==> config.mk <==
export PLATFORM = ihp-sg13g2
export DESIGN_NAME = da_z2_engine
export DESIGN_NICKNAME = d
export VERILOG_FILES = /design/src/rtl/da_z2_engine.sv
export SDC_FILE = /design/constraint.sdc
export NUM_CORES = 1
export LEC_CHECK = 0
export BUFFER_PORTS_ARGS = -buffer_cell sg13g2_buf_4
export CAP_MARGIN = 0
export CORE_MARGIN = 35
export CORE_UTILIZATION = 45
export CTS_CLUSTER_DIAMETER = 120
export DETAILED_ROUTE_END_ITERATION = 10
export PLACE_DENSITY = 0.61
export SLEW_MARGIN = 30
export SYNTH_ARGS = -nofsm -noshare
export SYNTH_HDL_FRONTEND = slang
export SYNTH_SLANG_ARGS = --single-unit
==> constraint.sdc <==
create_clock -name clk -period 4.6 [get_ports clk]
set_input_delay 0.46 -clock clk [delete_from_list [all_inputs] [get_ports clk]]
set_output_delay 0.46 -clock clk [all_outputs]
set_load 0.01 [all_outputs]
==> src/rtl/da_z2_engine.sv <==
// da_z2_engine: distributed-arithmetic engine for the DCT z2 partial output.
// The engine shifts the four samples out LSB-first and uses the bits to address
// the z2 coefficient ROM. Each returned Q2.14 word is shift-accumulated into a
// full-precision result. Bit 0 of x0 folds the table: when it is set, the address
// is inverted and the ROM word is negated. This halves the ROM to 8 words.
module da_z2_engine #(
    parameter int DW = 16,
    parameter int CW = 16,
    parameter int AW = DW + CW + 2
) (
    input  logic                 clk,
    input  logic                 rst,
    input  logic                 start,
    output logic                 in_ready,
    input  logic signed [DW-1:0] x0,
    input  logic signed [DW-1:0] x1,
    input  logic signed [DW-1:0] x2,
    input  logic signed [DW-1:0] x3,
    output logic                 rom_cs,
    output logic [2:0]           rom_addr,
    input  logic signed [CW-1:0] rom_data,
    output logic                 out_valid,
    input  logic                 out_ready,
    output logic signed [AW-1:0] z
);

    localparam int CNTW = (DW > 1) ? $clog2(DW) : 1;
    localparam logic [CNTW-1:0] LAST_BIT = CNTW'(DW - 1);

    typedef enum logic [1:0] {
        S_WAIT,
        S_IDLE,
        S_RUN,
        S_DONE
    } state_e;

    state_e state_q, state_d;

    logic [DW-1:0]         s0_q, s0_d;
    logic [DW-1:0]         s1_q, s1_d;
    logic [DW-1:0]         s2_q, s2_d;
    logic [DW-1:0]         s3_q, s3_d;
    logic [CNTW-1:0]       cnt_q, cnt_d;
    logic signed [AW-1:0]  acc_q, acc_d;
    logic signed [AW-1:0]  z_q, z_d;
    logic                  rom_cs_q, rom_cs_d;
    logic [2:0]            rom_addr_q, rom_addr_d;
    logic                  neg_q, neg_d;

    logic                  accept;
    logic                  last_bit;
    logic signed [AW-1:0]  term;
    logic signed [AW-1:0]  term_shifted;

    // Fold one bit-slice into {neg, addr}. When b0 is set, the complementary
    // address is used and the ROM word is negated.
    function automatic logic [3:0] fold_bits(input logic b0, input logic b1,
                                             input logic b2, input logic b3);
        if (b0) begin
            fold_bits = {1'b1, ~{b1, b2, b3}};
        end else begin
            fold_bits = {1'b0, b1, b2, b3};
        end
    endfunction

    assign accept   = start && in_ready;
    assign last_bit = (cnt_q == LAST_BIT);

    assign rom_cs   = rom_cs_q;
    assign rom_addr = rom_addr_q;
    assign z        = z_q;

    // State register, cleared to WAIT on reset.
    always_ff @(posedge clk) begin
        if (rst) begin
            state_q <= S_WAIT;
        end else begin
            state_q <= state_d;
        end
    end

    // Next-state logic: one settling cycle, then the accept / run / handshake loop.
    always_comb begin
        state_d = state_q;
        case (state_q)
            S_WAIT: state_d = S_IDLE;
            S_IDLE: if (accept)    state_d = S_RUN;
            S_RUN:  if (last_bit)  state_d = S_DONE;
            S_DONE: if (out_ready) state_d = S_IDLE;
            default: state_d = S_WAIT;
        endcase
    end

    // Handshake outputs decoded directly from the state.
    always_comb begin
        in_ready  = (state_q == S_IDLE);
        out_valid = (state_q == S_DONE);
    end

    // Datapath: load on accept, then one shift-accumulate step per bit.
    // The final bit has negative weight (two's complement sign), so it is subtracted.
    always_comb begin
        s0_d       = s0_q;
        s1_d       = s1_q;
        s2_d       = s2_q;
        s3_d       = s3_q;
        cnt_d      = cnt_q;
        acc_d      = acc_q;
        z_d        = z_q;
        rom_cs_d   = rom_cs_q;
        rom_addr_d = rom_addr_q;
        neg_d      = neg_q;

        term = AW'(rom_data);
        if (neg_q) begin
            term = -term;
        end
        term_shifted = term <<< cnt_q;

        case (state_q)
            S_IDLE: begin
                if (accept) begin
                    s0_d                = {1'b0, x0[DW-1:1]};
                    s1_d                = {1'b0, x1[DW-1:1]};
                    s2_d                = {1'b0, x2[DW-1:1]};
                    s3_d                = {1'b0, x3[DW-1:1]};
                    acc_d               = '0;
                    cnt_d               = '0;
                    rom_cs_d            = 1'b1;
                    {neg_d, rom_addr_d} = fold_bits(x0[0], x1[0], x2[0], x3[0]);
                end
            end
            S_RUN: begin
                if (last_bit) begin
                    acc_d      = acc_q - term_shifted;
                    z_d        = acc_q - term_shifted;
                    rom_cs_d   = 1'b0;
                    rom_addr_d = 3'b000;
                    neg_d      = 1'b0;
                end else begin
                    acc_d               = acc_q + term_shifted;
                    cnt_d               = cnt_q + 1'b1;
                    {neg_d, rom_addr_d} = fold_bits(s0_q[0], s1_q[0], s2_q[0], s3_q[0]);
                    s0_d                = {1'b0, s0_q[DW-1:1]};
                    s1_d                = {1'b0, s1_q[DW-1:1]};
                    s2_d                = {1'b0, s2_q[DW-1:1]};
                    s3_d                = {1'b0, s3_q[DW-1:1]};
                end
            end
            default: ;
        endcase
    end

    // Datapath registers. Reset discards any partial result.
    always_ff @(posedge clk) begin
        if (rst) begin
            s0_q       <= '0;
            s1_q       <= '0;
            s2_q       <= '0;
            s3_q       <= '0;
            cnt_q      <= '0;
            acc_q      <= '0;
            z_q        <= '0;
            rom_cs_q   <= 1'b0;
            rom_addr_q <= 3'b000;
            neg_q      <= 1'b0;
        end else begin
            s0_q       <= s0_d;
            s1_q       <= s1_d;
            s2_q       <= s2_d;
            s3_q       <= s3_d;
            cnt_q      <= cnt_d;
            acc_q      <= acc_d;
            z_q        <= z_d;
            rom_cs_q   <= rom_cs_d;
            rom_addr_q <= rom_addr_d;
            neg_q      <= neg_d;
        end
    end

endmodule

# Yosys cells after proc, flatten, opt, wreduce, memory -nomap -nowiden
# Cells that the tools add are included.
# word_totals
wordCells,68
output_inout_bits,40
regBits,143
mem_bits_ro,0
inputBits,84
mem_bits_rw,0
latch_bits,0
memories,0
# op_classes
magnitude_cmp,0
reduce_logical,8
shifts,1
div,0
eq_ne,8
add_sub_neg,4
n_bitwise,2
muxes,34
multipliers,0
# ops
cell,n
16-bit two-way mux,8
16-bit one-hot mux with 2 select lines,4
34-bit two-way mux,3
34-bit one-hot mux with 2 select lines,1
34-bit adder,1
16-bit negator with 34-bit output,1
34-bit by 4-bit <<< shifter with 34-bit output,1
34-bit subtractor,1
4-bit two-way mux,4
3-bit AND reduction,3
2-bit one-hot mux with 4 select lines,1
4-bit one-hot mux with 2 select lines,1
2-bit two-way mux,3
3-bit two-way mux,2
3-bit NOT,2
3-bit one-hot mux with 2 select lines,1
4-bit by 1-bit adder with 4-bit output (second input constant),1
2-bit equality test (second input constant),2
4-bit equality test (second input constant),1
1-bit two-way mux,4
2-bit by 1-bit != test with 1-bit output (second input constant),2
2-bit != test (second input constant),2
1-bit one-hot mux with 2 select lines,2
2-bit AND reduction,2
other kinds (4),4

# Longest topological paths before layout
# Gate-level depths: netlist of the first run.
# depth
word_depth,6
ltp_mapped,32
depth_no_buf,22

# Worst setup path before layout of the first run
# Ideal clock, no wire load.
# synth_path
path_type,input-to-reg
from,in rom_data[0]
to,reg acc_q[32]
cell_stages,32
path_slack_ns,0.693
n_path_buf,10
t_arrival_ns,3.789
required_ns,4.482
cell_sequence,buf_8 > or3_1 > buf_2 > and3_2 > or4_1 > buf_4 > o21ai_1 > buf_2 > nor2_1 > a221oi_1 > nor3_1 > nor4_2 > buf_4 > nor4_1 > or4_1 > a22oi_1 > buf_4 > o21ai_1 > buf_4 > a21o_1 > a221oi_1 > or3_1 > buf_8 > a21oi_2 > nor4_1 > nor3_2 > buf_8 > a21o_1 > buf_4 > a21oi_1 > mux2_1 > nand3_1
# synth_via
elab_chain_cells,6
elab_cells_between_ends,7
classes_between,3 x add/sub; 1 x shift; 3 x mux
# synth_lines
item,line_no,source
from (decl),21,"input logic signed [CW-1:0] rom_data,"
16-bit negator with 34-bit output,116,term = -term;
34-bit two-way mux (*),115,if (neg_q) begin
34-bit by 4-bit <<< shifter with 34-bit output (*),118,term_shifted = term <<< cnt_q;
34-bit adder / 34-bit subtractor (equally long branches),"141, 135",
34-bit two-way mux (*),134,if (last_bit) begin
34-bit one-hot mux with 2 select lines (*),120,case (state_q)
to (signal assigned),162,acc_q <= '0;
to (signal assigned),173,acc_q <= acc_d;
to (decl),44,"logic signed [AW-1:0] acc_q, acc_d;"
# Every way passes the cells marked *; elsewhere a longest branch is shown, timed or not.
# A chain may end at the register's enable or synchronous reset.

# Worst setup path in the final report of the first run
# layout_path
from,in rom_data[1]
to,reg acc_q[32]
# The elaborated chain is that of the path after synthesis.

==> results of run 1 <==
-- stage by stage --
step                      TNS, ps  total power, mW  hold slack, ps  setup WS (ps)
final                           0             3.87             267            334
after global routing            0             4.03             246          0.205
after CTS                       0             3.89             244            258
after detailed placement    -79.5             2.37             289          -42.5
after global placement          0             2.36             289           86.6
after floorplan                 0             2.23             282            693
-- flip-flops by register name, indices dropped and copies added (netlist names), 2 cells and up --
register,flops
acc_q,34
cnt_q,4
rom_addr,3
s0_q,15
s1_q,15
s2_q,15
s3_q,15
state_q,2
z,34
-- layout make-up --
class | count | area, sq um
clock buffers | 49 | 1500
multi-input cells | 1428 | 13800
inverters | 51 | 296
flip-flops and latches | 139 | 6810
fillers | 3057 | 24000
clock inverters | 11 | 59.9
tie cells | 139 | 1010
repair buffers | 299 | 3080
-- Yosys cell counts, types with 21 or more instances --
| master | number |
|---|---|
| sg13g2_nand2b_1 | 28 |
| sg13g2_a22oi_1 | 48 |
| sg13g2_nand2_1 | 270 |
| sg13g2_xnor2_1 | 57 |
| sg13g2_nand3_1 | 46 |
| sg13g2_a21o_1 | 33 |
| sg13g2_buf_1 | 158 |
| sg13g2_nor2_1 | 240 |
| sg13g2_and2_1 | 42 |
| sg13g2_inv_1 | 49 |
| sg13g2_buf_2 | 32 |
| sg13g2_buf_4 | 24 |
| sg13g2_or2_1 | 22 |
| sg13g2_o21ai_1 | 123 |
| sg13g2_nand4_1 | 21 |
| sg13g2_a221oi_1 | 33 |
| sg13g2_nor3_1 | 51 |
| sg13g2_dfrbpq_1 | 139 |
| sg13g2_a21oi_1 | 239 |
-- final timing paths --
path	slack (ps)	from	to	depth (start not counted)
min	270	out_ready	state_q[1]$_SDFFE_PP0P_	2
max	330	rom_data[1]	acc_q[32]$_SDFFE_PP0P_	25
min reg2reg	290	z[22]$_SDFFE_PP0P_	z[22]$_SDFFE_PP0P_	2
max reg2reg	340	cnt_q[0]$_SDFFE_PP0P_	acc_q[32]$_SDFFE_PP0P_	25
-- power by group --
group,switching (mW),internal [mW]
combinational,0.384,0.242
clock,0.471,1.04
sequential,0.0285,1.71
total,0.884,2.99
-- critical path: stages --
cell and delay (ps):
sg13g2_buf_4 70, sg13g2_buf_1 140, sg13g2_or4_1 220, sg13g2_o21ai_1 90, sg13g2_or4_1 310, sg13g2_o21ai_1 420, sg13g2_nor2_1 140, sg13g2_a221oi_1 230
sg13g2_nor3_1 120, sg13g2_nor4_2 250, sg13g2_nor4_1 90, sg13g2_or4_1 240, sg13g2_a22oi_1 120, sg13g2_o21ai_1 110, sg13g2_buf_1 130, sg13g2_a21oi_2 110
sg13g2_nand2_1 90, sg13g2_a22oi_1 150, sg13g2_a21oi_2 110, sg13g2_nor4_1 210, sg13g2_nor3_2 170, sg13g2_a21o_1 180, sg13g2_a21oi_1 110, sg13g2_mux2_1 190
sg13g2_nand3_1 40
-- cells by family after synthesis --
logic type / count (synthesis) / share of synthesized area
AO/OA/AOI/OAI: 488 / 0.211
multiplexers: 26 / 0.0273
flip-flops: 139 / 0.295
AND/OR/NAND/NOR: 837 / 0.311
XOR/XNOR: 77 / 0.0484
buffers and inverters: 282 / 0.107
other: 1 / 0.000314
-- layer usage --
layer | vias to the layer above | part of all wire | global-route usage
Metal5 | - | 0.00022 | 0
Metal4 | 4 | 0.029 | 0
Metal3 | 304 | 0.49 | 0.141
Metal2 | 5820 | 0.48 | 0.176
Metal1 | 6752 | - | -
-- repair_timing --
item                                    in CTS  in global routing
setup buffers                                0                  5
resized for setup                            0                  1
endpoints found under the setup margin       0                 11
==> metrics list, run 1 <==
- The run finished, with violations left.
- The checks that failed: max-fanout violations.
* Count of placed standard cells in the final layout, fillers left out: 2116
- Relative to the synthesized area, the layout overhead comes to 15.0%.
* # Taps: 0
- Clk_skew: 9.56 ps
* Initial antenna violation count: 0
* Rel. slew slack: 0.737
- Entering global routing, the biggest net connects 17 pins.
* Unrepaired setup endpoints after global routing: false
- The count of final hold-check violations was 0.
* Number of storage elements in the synthesis netlist: 139
- Clock Tree Buf Depth: 3
* Top library cells by usage in the layout, fill and taps aside: 270 x sg13g2_nand2_1, 240 x sg13g2_nor2_1, 238 x sg13g2_a21oi_1, 173 x sg13g2_buf_1
* Routed length per instance: 25.6 um
* Min-Delay Path Class: in2reg
- Summing every instance area after synthesis gives 0.0231 sq mm.
* Metal2 Wirelength: 26200 um
- Vias: 12900
- In this run, placement finished with an instance count of 2051.
* Max Clock Freq: 234 MHz
- The via count of the first global-routing pass is 12800.
- Metal3 wire length: 26500 um
- Row cnt: 59
- In this run, distinct cell masters in the synthesized netlist total 41.
- Clock-pin slew was measured on the worst setup and hold paths at 30 ps.
- With fillers left out, the area of the finished cells amounts to 0.0266 sq mm.
- Clk sinks: 139
- Across the run, the number of max-cap violations was 0.
- Global routing finished with a remaining overflow of 0.
- The critical path in this run is classified as in2reg.
- At the pin with the least slew margin, the transition time is 660 ps.
* Area fraction of the dominant cell type after synthesis: 0.295
* Hold-fix buffer count after cts: 0
- After detailed routing, the number of vias per cell comes to 6.09.
* Endpoint class of the critical path: flop
- Hpwl dp: 43900 um
- Dpl cell area: 0.0250 sq mm
- In the detailed route, the total length drawn on Metal4 is 1560 um.
- After synthesis, the cell types taking the most area are sg13g2_dfrbpq_1 29%, sg13g2_a21oi_1 9.4%, sg13g2_nand2_1 8.5%.
* Global router's overall resource usage: 0.0785
* Std-Cell Core Area: 0.0505 sq mm
- Final Setup Violations: 0
- Number of synthesis warnings: 1
* Total length of routed wires: 54200 um
* Post-route antenna net violation count: 0
- Inserted Diodes: 0
* Die extent in x: 297 um
* Share of cells above drive strength 1: 0.105
- Maximum fanout along the worst path: 8
* Avg Inst Size Synth: 12.5 sq um
- For this run, the register share of the synthesized area comes to 0.295.
- In this run the tool buffered the top-level ports with 123 buffer cells.
- The first global-routing pass estimated 83500 um of wire.
* Inserted Clock Buffers: 49
- Clock root buffer master: sg13g2_buf_8
- Summed over all cells, the static leakage comes to 1620 nW.
- The die covers 0.0880 sq mm.
* Worst-skew pair later-pin latency: 370 ps
- 124 I/O pins were placed.
* TritonCTS clock tree: built
- Power per cell area: 146 mW/mm^2
- The H-tree was split into 5 levels.
* Pins over their fanout limit: 1
- In the routed design, unresolved DRC markers number 0.
- Number of detailed-route iterations in the first pass: 5
* Required arrival time at the worst endpoint: 4850 ps
- The routed design could run at a clock period as short as 4270 ps.
- Initial core utilization: 0.457
* Dominant cell type by area after synthesis: sg13g2_dfrbpq_1
- Peak ir drop on the vdd network: 3.30 mV
- The final layout contains 2191 nets.
- Launching element type of the critical path: primary input
* Chip Height: 297 um
- The library cell used most frequently in the layout, excluding fill and tap cells, is sg13g2_nand2_1.
- Of the available clock period, the critical path in the final layout requires 0.927.
* Placer Congestion: 0.528
- In this run, the number of DRC markers left after iteration 0 of detailed routing was 741.
- Synthesized netlist cell count: 1850
- For the worst setup path, the data arrival time is 4520 ps.
- Most used DFF post-synth: sg13g2_dfrbpq_1
* Utilization after layout: 0.526
* Final max-slew violation count: 0
Power figures use the tool's default switching activity.
==> run 2, diff against run 1 <==
clock period = 5 ns   (was 4.6 ns; I/O delays follow)
==> run 2 against run 1 <==
  * The flow still finishes with violations (max-fanout violations)
  * Combinational power is 7.8% lower
  * Routed wire length is 0.84% higher
  * Sequential power is 8% lower
  * Register-to-register slack better by 190 ps
  * Non-clock buffer count decreased by 8
  * Cell count shrank 0.38%
==> metrics list, run 2 (same netlist as run 1, synthesis figures left out) <==
- The flow ran to the end, but the final reports show violations.
- The final reports fail on max-fanout violations.
* Std-Cell Core Area: 0.0505 sq mm
- The worst setup path is launched from a flop.
* Vias in the first global route: 12900
- After detailed routing, the wire length on Metal2 is 25900 um.
- Initial antenna violation count: 0
- Clock Tree Buf Depth: 3
- Tmin final: 4470 ps
- Cell type of the slowest stage on the worst timing path: sg13g2_nor4_2
- Among the stages of the critical path, the cell type that occurs most often is sg13g2_a221oi_1.
* Hold-fix buffer count after cts: 0
- For this block, the routed nets add up to 54600 um of wire.
* TritonCTS clock tree: built
- In the finished design, the share of the clock period the worst path needs comes to 0.895.
- Total negative setup slack: 0 ps
* Leading cell type in the layout, fill and taps excluded: sg13g2_nand2_1
* Power per cell area: 135 mW/mm^2
* Pins over their fanout limit: 1
- 0 antenna diodes ended up in the layout.
- Depth of the CTS H-tree: 5
* Port-buffer cells: 123
- Maximum fanout along the worst path: 8
* Rel. slew slack: 0.750
- The floorplan step set the die height to 297 um.
- Min-Delay Path Class: reg2reg
* Post-route antenna net violation count: 0
- Clock tree synthesis found a total of 139 sinks.
- Placer Congestion: 0.529
* Summed area of non-filler cells in the final layout: 0.0265 sq mm
* Count of maximum capacitance violations: 0
* Metal3 wire length: 27100 um
- The HPWL after detailed placement is 43900 um.
* Routed via count divided by cell count: 6.11
- Vias: 12900
- The initial utilization of the core area, before any placement, comes to 0.457.
- Pin count of the biggest net entering global routing: 17
- IR analysis of the VDD net gives a maximum drop of 5.94 mV.
- For this block, the initial DRC count from the detailed router was 734.
- For this run, the total global-route usage over all layers was measured as 0.0792.
- CTS-repair resized insts: 0
- Number of detailed-route iterations in the first pass: 5
* Footprint of the multi-input gates: 0.0138 sq mm
- Registers take 0.00681 sq mm.
* Critical path buffers and inverters: 2
- In the final design database the tool counted 2183 nets.
- The first global-routing pass estimated 84500 um of wire.
- Cell type group with the largest total delay on the critical path: compound AO/OA/AOI/OAI gates
- For the worst setup path, the data arrival time is 4720 ps.
* Clock root buffer master: sg13g2_buf_8
* Fin. Hold Viols: 0
- Worst-skew pair later-pin latency: 370 ps
* Metal4 wire length: 1680 um
- The worst setup path is captured at a flop.
- Once layout is complete, the utilization of the core stands at 0.524.
- Die extent in x: 297 um
- Final Setup Violations: 0
* Max Clock Freq: 224 MHz
* Residual overflow from global routing: 0
- Tightest Pin Transition: 626 ps
- Peak per-stage delay on the critical path: 340 ps
- For this floorplan the total number of well-tap instances is 0.
- After detailed placement, the total cell area comes to 0.0249 sq mm.
- After clock tree synthesis, the clock-pin slew on the worst setup and hold paths is 30 ps.
* Number of fillers in the final layout: 3050
* Top library cells by usage in the layout, fill and taps aside: 270 x sg13g2_nand2_1, 240 x sg13g2_nor2_1, 239 x sg13g2_a21oi_1, 168 x sg13g2_buf_1
* Startpoint-to-endpoint class of the critical path: reg2reg
* Inserted Clock Buffers: 49
* Die area: 0.0880 sq mm
- Static power due to leakage: 1620 nW
- Clk_skew: 13.4 ps
- Signal routing reaches up to Metal4.
- 124 I/O pins were placed.
- Required arrival time at the worst endpoint: 5250 ps
* Cells along the critical path: buf_1 > buf_1 > nor3_1 > a221oi_1 > a21oi_1 > nor2_1 > a221oi_1 > a221oi_1 > nor3_1 > nor4_2 > nor4_1 > or4_1 > a22oi_1 > o21ai_1 > a21o_1 > a221oi_1 > or3_1 > a21oi_2 > nor4_1 > nor3_2 > a21o_1 > a21oi_1 > mux2_1 > nand3_1
- Final max-slew violation count: 0
- Share of cells above drive strength 1: 0.104
* DRC violations left: 0
- The area growth from synthesis to layout is 14.6%.
- The initialized floorplan defines 59 standard-cell rows.
- Setup repair after global routing left no endpoint under its margin.
- Routed length per instance: 25.9 um
* Setup Buffers After CTS: 0
[run 2: changes by cell type in the layout (fill, tap and decap cells not counted)]
cell,change
sg13g2_buf_8,-1
sg13g2_buf_2,-2
sg13g2_buf_1,-5
sg13g2_a21oi_1,+1
sg13g2_a21oi_2,-1
[run 2: final timing paths]
path	startpoint	endpoint	slack, ps	depth (start not counted)
worst max-delay path	neg_q$_SDFFE_PP0P_	acc_q[32]$_SDFFE_PP0P_	530	24
worst min-delay path	z[15]$_SDFFE_PP0P_	z[15]$_SDFFE_PP0P_	290	2
worst min register to register	z[15]$_SDFFE_PP0P_	z[15]$_SDFFE_PP0P_	290	2
worst max register to register	neg_q$_SDFFE_PP0P_	acc_q[32]$_SDFFE_PP0P_	530	24
[run 2: routing by layer]
metal   up-vias  GRT usage
Metal2     5859      0.175
Metal4        0   0.000238
Metal3      280      0.143
Metal5        -          0
Metal1     6745          -
[run 2: cell type report]
class,instances,share of cell area
Timing Repair Buffer,291,0.113
Multi-Input combinational cell,1428,0.521
Clock buffer,49,0.0568
Sequential cell,139,0.257
Inverter,51,0.0112
Clock inverter,11,0.00226
Tie cell,139,0.0381
[run 2: metrics by stage]
step                hold WS [ps]  std cells  worst slack, ps  power, mW
floorplan                    282       1988             1050       2.05
detailed placement           291       2045              264       2.18
global route                 279       2108             81.4       3.72
finish                       294       2108              527       3.57
CTS                          271       2105              423       3.59
global placement             286       2045              310       2.17
[run 2: tightest hold or removal path, cell delays in order, from the launching register on]
cell and delay, ps:
sg13g2_dfrbpq_1 170, sg13g2_nand2_1 30, sg13g2_a21oi_1 50
[run 2: power breakdown]
| group | switching, mW | internal, mW |
|---|---|---|
| Clock | 0.442 | 0.955 |
| Sequential | 0.0267 | 1.57 |
| Combinational | 0.356 | 0.220 |
| Total | 0.825 | 2.75 |
==> run 3, diff against run 2 <==
BUFFER_PORTS_ARGS = unset   (was -buffer_cell sg13g2_buf_4)
DONT_BUFFER_PORTS = 1   (was unset)
PLACE_DENSITY = 0.66   (was 0.61)
==> run 3 against run 2 <==
  * The flow still finishes with violations (max-fanout violations)
  * Sequential power about the same
  * Combinational power down 12%
  * Sequential share of layout area up 2.1 points
  * Total power down 1.9%
  * Register-to-register slack worse by 60 ps
  * Clock power about the same
  * Flip-flop and latch count unchanged
  * Hold slack worse by 92 ps
  * Core utilization down 4.0 points
  * Highest routed layer is now Metal5
==> metrics list, run 3 (same netlist as run 1, synthesis figures left out) <==
- The filler cells instantiated in the layout total 3119.
- Routed via count divided by cell count: 6.38
* Rel. slew slack: 0.721
- In this run the worst path has a maximum fanout of 8.
- Dividing total power by cell area gives a power density of 143 mW/mm^2.
- After layout, the minimum clock period comes to 4530 ps.
- The max-fanout violation count was 1.
* Initial core utilization: 0.457
* Outcome: finished with violations
- The later pin in the worst-skew pair is clocked with a latency of 380 ps.
- TritonCTS clock tree: built
- Total length of routed wires: 52200 um
- Tightest Pin Transition: 700 ps
- The critical path is of the reg2reg type.
- The floorplan step set the die height to 297 um.
- Peak per-stage delay on the critical path: 360 ps
* Static power due to leakage: 1720 nW
* Most used cell, CP: sg13g2_o21ai_1
- Number of detailed-route iterations in the first pass: 5
- The final route contains 12400 vias.
- Leading cell type in the layout, fill and taps excluded: sg13g2_nand2_1
- The min-delay analysis places its worst path in the category in2reg.
- After detailed placement, the total cell area comes to 0.0229 sq mm.
- First-pass GRT wire length: 80800 um
- Buffers inserted during clock tree synthesis total 49.
* Hpwl dp: 41100 um
- Routed length per instance: 26.8 um
* Summed area of non-filler cells in the final layout: 0.0244 sq mm
- On the final layout, the worst hold slack is 202 ps.
- Max Clock Freq: 221 MHz
- Die area: 0.0880 sq mm
- For the final routed database, the setup TNS stands at 0 ps.
* Fin. Hold Viols: 0
* Cell type of the slowest stage on the worst timing path: sg13g2_o21ai_1
- Global router's overall resource usage: 0.0759
* Initial antenna violation count: 0
* Vias in the first global route: 12400
* Clock root buffer master: sg13g2_buf_8
- Unrepaired setup endpoints after global routing: false
- STA puts the critical path data required time at 5250 ps.
* Depth of the CTS H-tree: 5
* Clk_skew: 14.4 ps
* Cells along the critical path: buf_1 > mux2_1 > o21ai_1 > or4_1 > o21ai_1 > nor2_1 > a221oi_1 > nor3_1 > nor4_2 > nor4_1 > or4_1 > a22oi_1 > o21ai_1 > a21o_1 > a221oi_1 > or3_1 > a21oi_2 > nor4_1 > nor3_2 > a21o_1 > a21oi_1 > mux2_1 > nand3_1
- STA classifies the critical path startpoint as a flop.
* Share of the clock period used by the worst path: 0.907
* Inserted Diodes: 0
- Across the VDD grid, the largest voltage drop is 2.53 mV.
* Pin count of the biggest net entering global routing: 139
- Top-level port count: 124
* Critical path buffers and inverters: 1
- Endpoint class of the critical path: flop
* Setup Buffers After CTS: 0
- Final Setup Violations: 0
- Clock Tree Buf Depth: 3
- Final max-slew violation count: 0
* Hold-fix buffer count after cts: 0
- Clock-pin slew was measured on the worst setup and hold paths at 30 ps.
* Row cnt: 59
* Share of cells above drive strength 1: 0.0508
- In this run, the number of DRC markers left after iteration 0 of detailed routing was 709.
* DRC violations left: 0
- Placer Congestion: 0.545
- In this run the remaining antenna-violating nets after routing total 0.
* Std-Cell Core Area: 0.0505 sq mm
* Cell type group with the largest total delay on the critical path: simple AND/OR/NAND/NOR gates
- Top library cells by usage in the layout, fill and taps aside: 270 x sg13g2_nand2_1, 240 x sg13g2_nor2_1, 239 x sg13g2_a21oi_1, 139 x sg13g2_dfrbpq_1, 139 x sg13g2_tiehi
- Buffers placed on the I/O ports in this run total 0.
* Residual overflow from global routing: 0
- The final reports fail on max-fanout violations.
- Die extent in x: 297 um
- Clk sinks: 139
- Count of maximum capacitance violations: 0
- # Taps: 0
* WP data arrival: 4790 ps
* CTS-repair resized insts: 0
- Post-layout net count: 2022
- Area growth from synthesis to final layout: 5.81%
## run 3: cell count changes in the layout (fill, tap and decap cells not counted)
cell | previous run | this run
sg13g2_buf_2 | 0 | 2
sg13g2_buf_8 | 33 | 34
sg13g2_buf_1 | 168 | 127
sg13g2_buf_4 | 123 | 0
## run 3: worst paths after layout
| kind | from | endpoint | slack, ps | cells after the start |
|---|---|---|---|---|
| worst max-delay path | cnt_q[0]$_SDFFE_PP0P_ | acc_q[32]$_SDFFE_PP0P_ | 470 | 23 |
| worst min-delay path | rst | acc_q[29]$_SDFFE_PP0P_ | 200 | 1 |
| worst max register to register | cnt_q[0]$_SDFFE_PP0P_ | acc_q[32]$_SDFFE_PP0P_ | 470 | 23 |
| worst min register to register | s3_q[8]$_SDFFE_PP0P_ | s3_q[8]$_SDFFE_PP0P_ | 300 | 2 |
## run 3: worst reg2reg max path: cells and delay by family (launching register included)
family | cells | stage delay, ps
mux | 2 | 330
buf+inv | 1 | 190
compound gates | 10 | 1820
simple gates | 10 | 1820
flops | 1 | 250
## run 3: final cells by class
type	instances	area [sq um]	share of cell area
multi-input cells	1428	13800	0.565
flip-flops and latches	139	6810	0.279
clock buffers	49	1500	0.0615
tie cells	139	1010	0.0413
repair buffers	130	963	0.0394
inverters	51	296	0.0121
clock inverters	11	59.9	0.00245
## run 3: layer usage
layer	wire (um)	GRT usage	part of all wire
Metal5	5	0	0.000096
Metal4	2100	0.00114	0.040
Metal3	25700	0.135	0.49
Metal2	24300	0.170	0.47
## run 3: report_power, final
group | total [mW] | internal, mW | switching (mW)
clock | 1.40 | 0.955 | 0.444
combinational | 0.505 | 0.182 | 0.322
sequential | 1.60 | 1.57 | 0.0285
total | 3.51 | 2.71 | 0.795
## run 3: per-stage QoR
step	utilization	worst slack (ps)	total power, mW	std cells
global placement	0.452	407	2.10	1886
detailed placement	0.452	331	2.11	1886
global route	0.484	31.0	3.64	1947
floorplan	-	1050	2.05	1988
finish	0.484	467	3.51	1947
CTS	0.483	504	3.51	1946
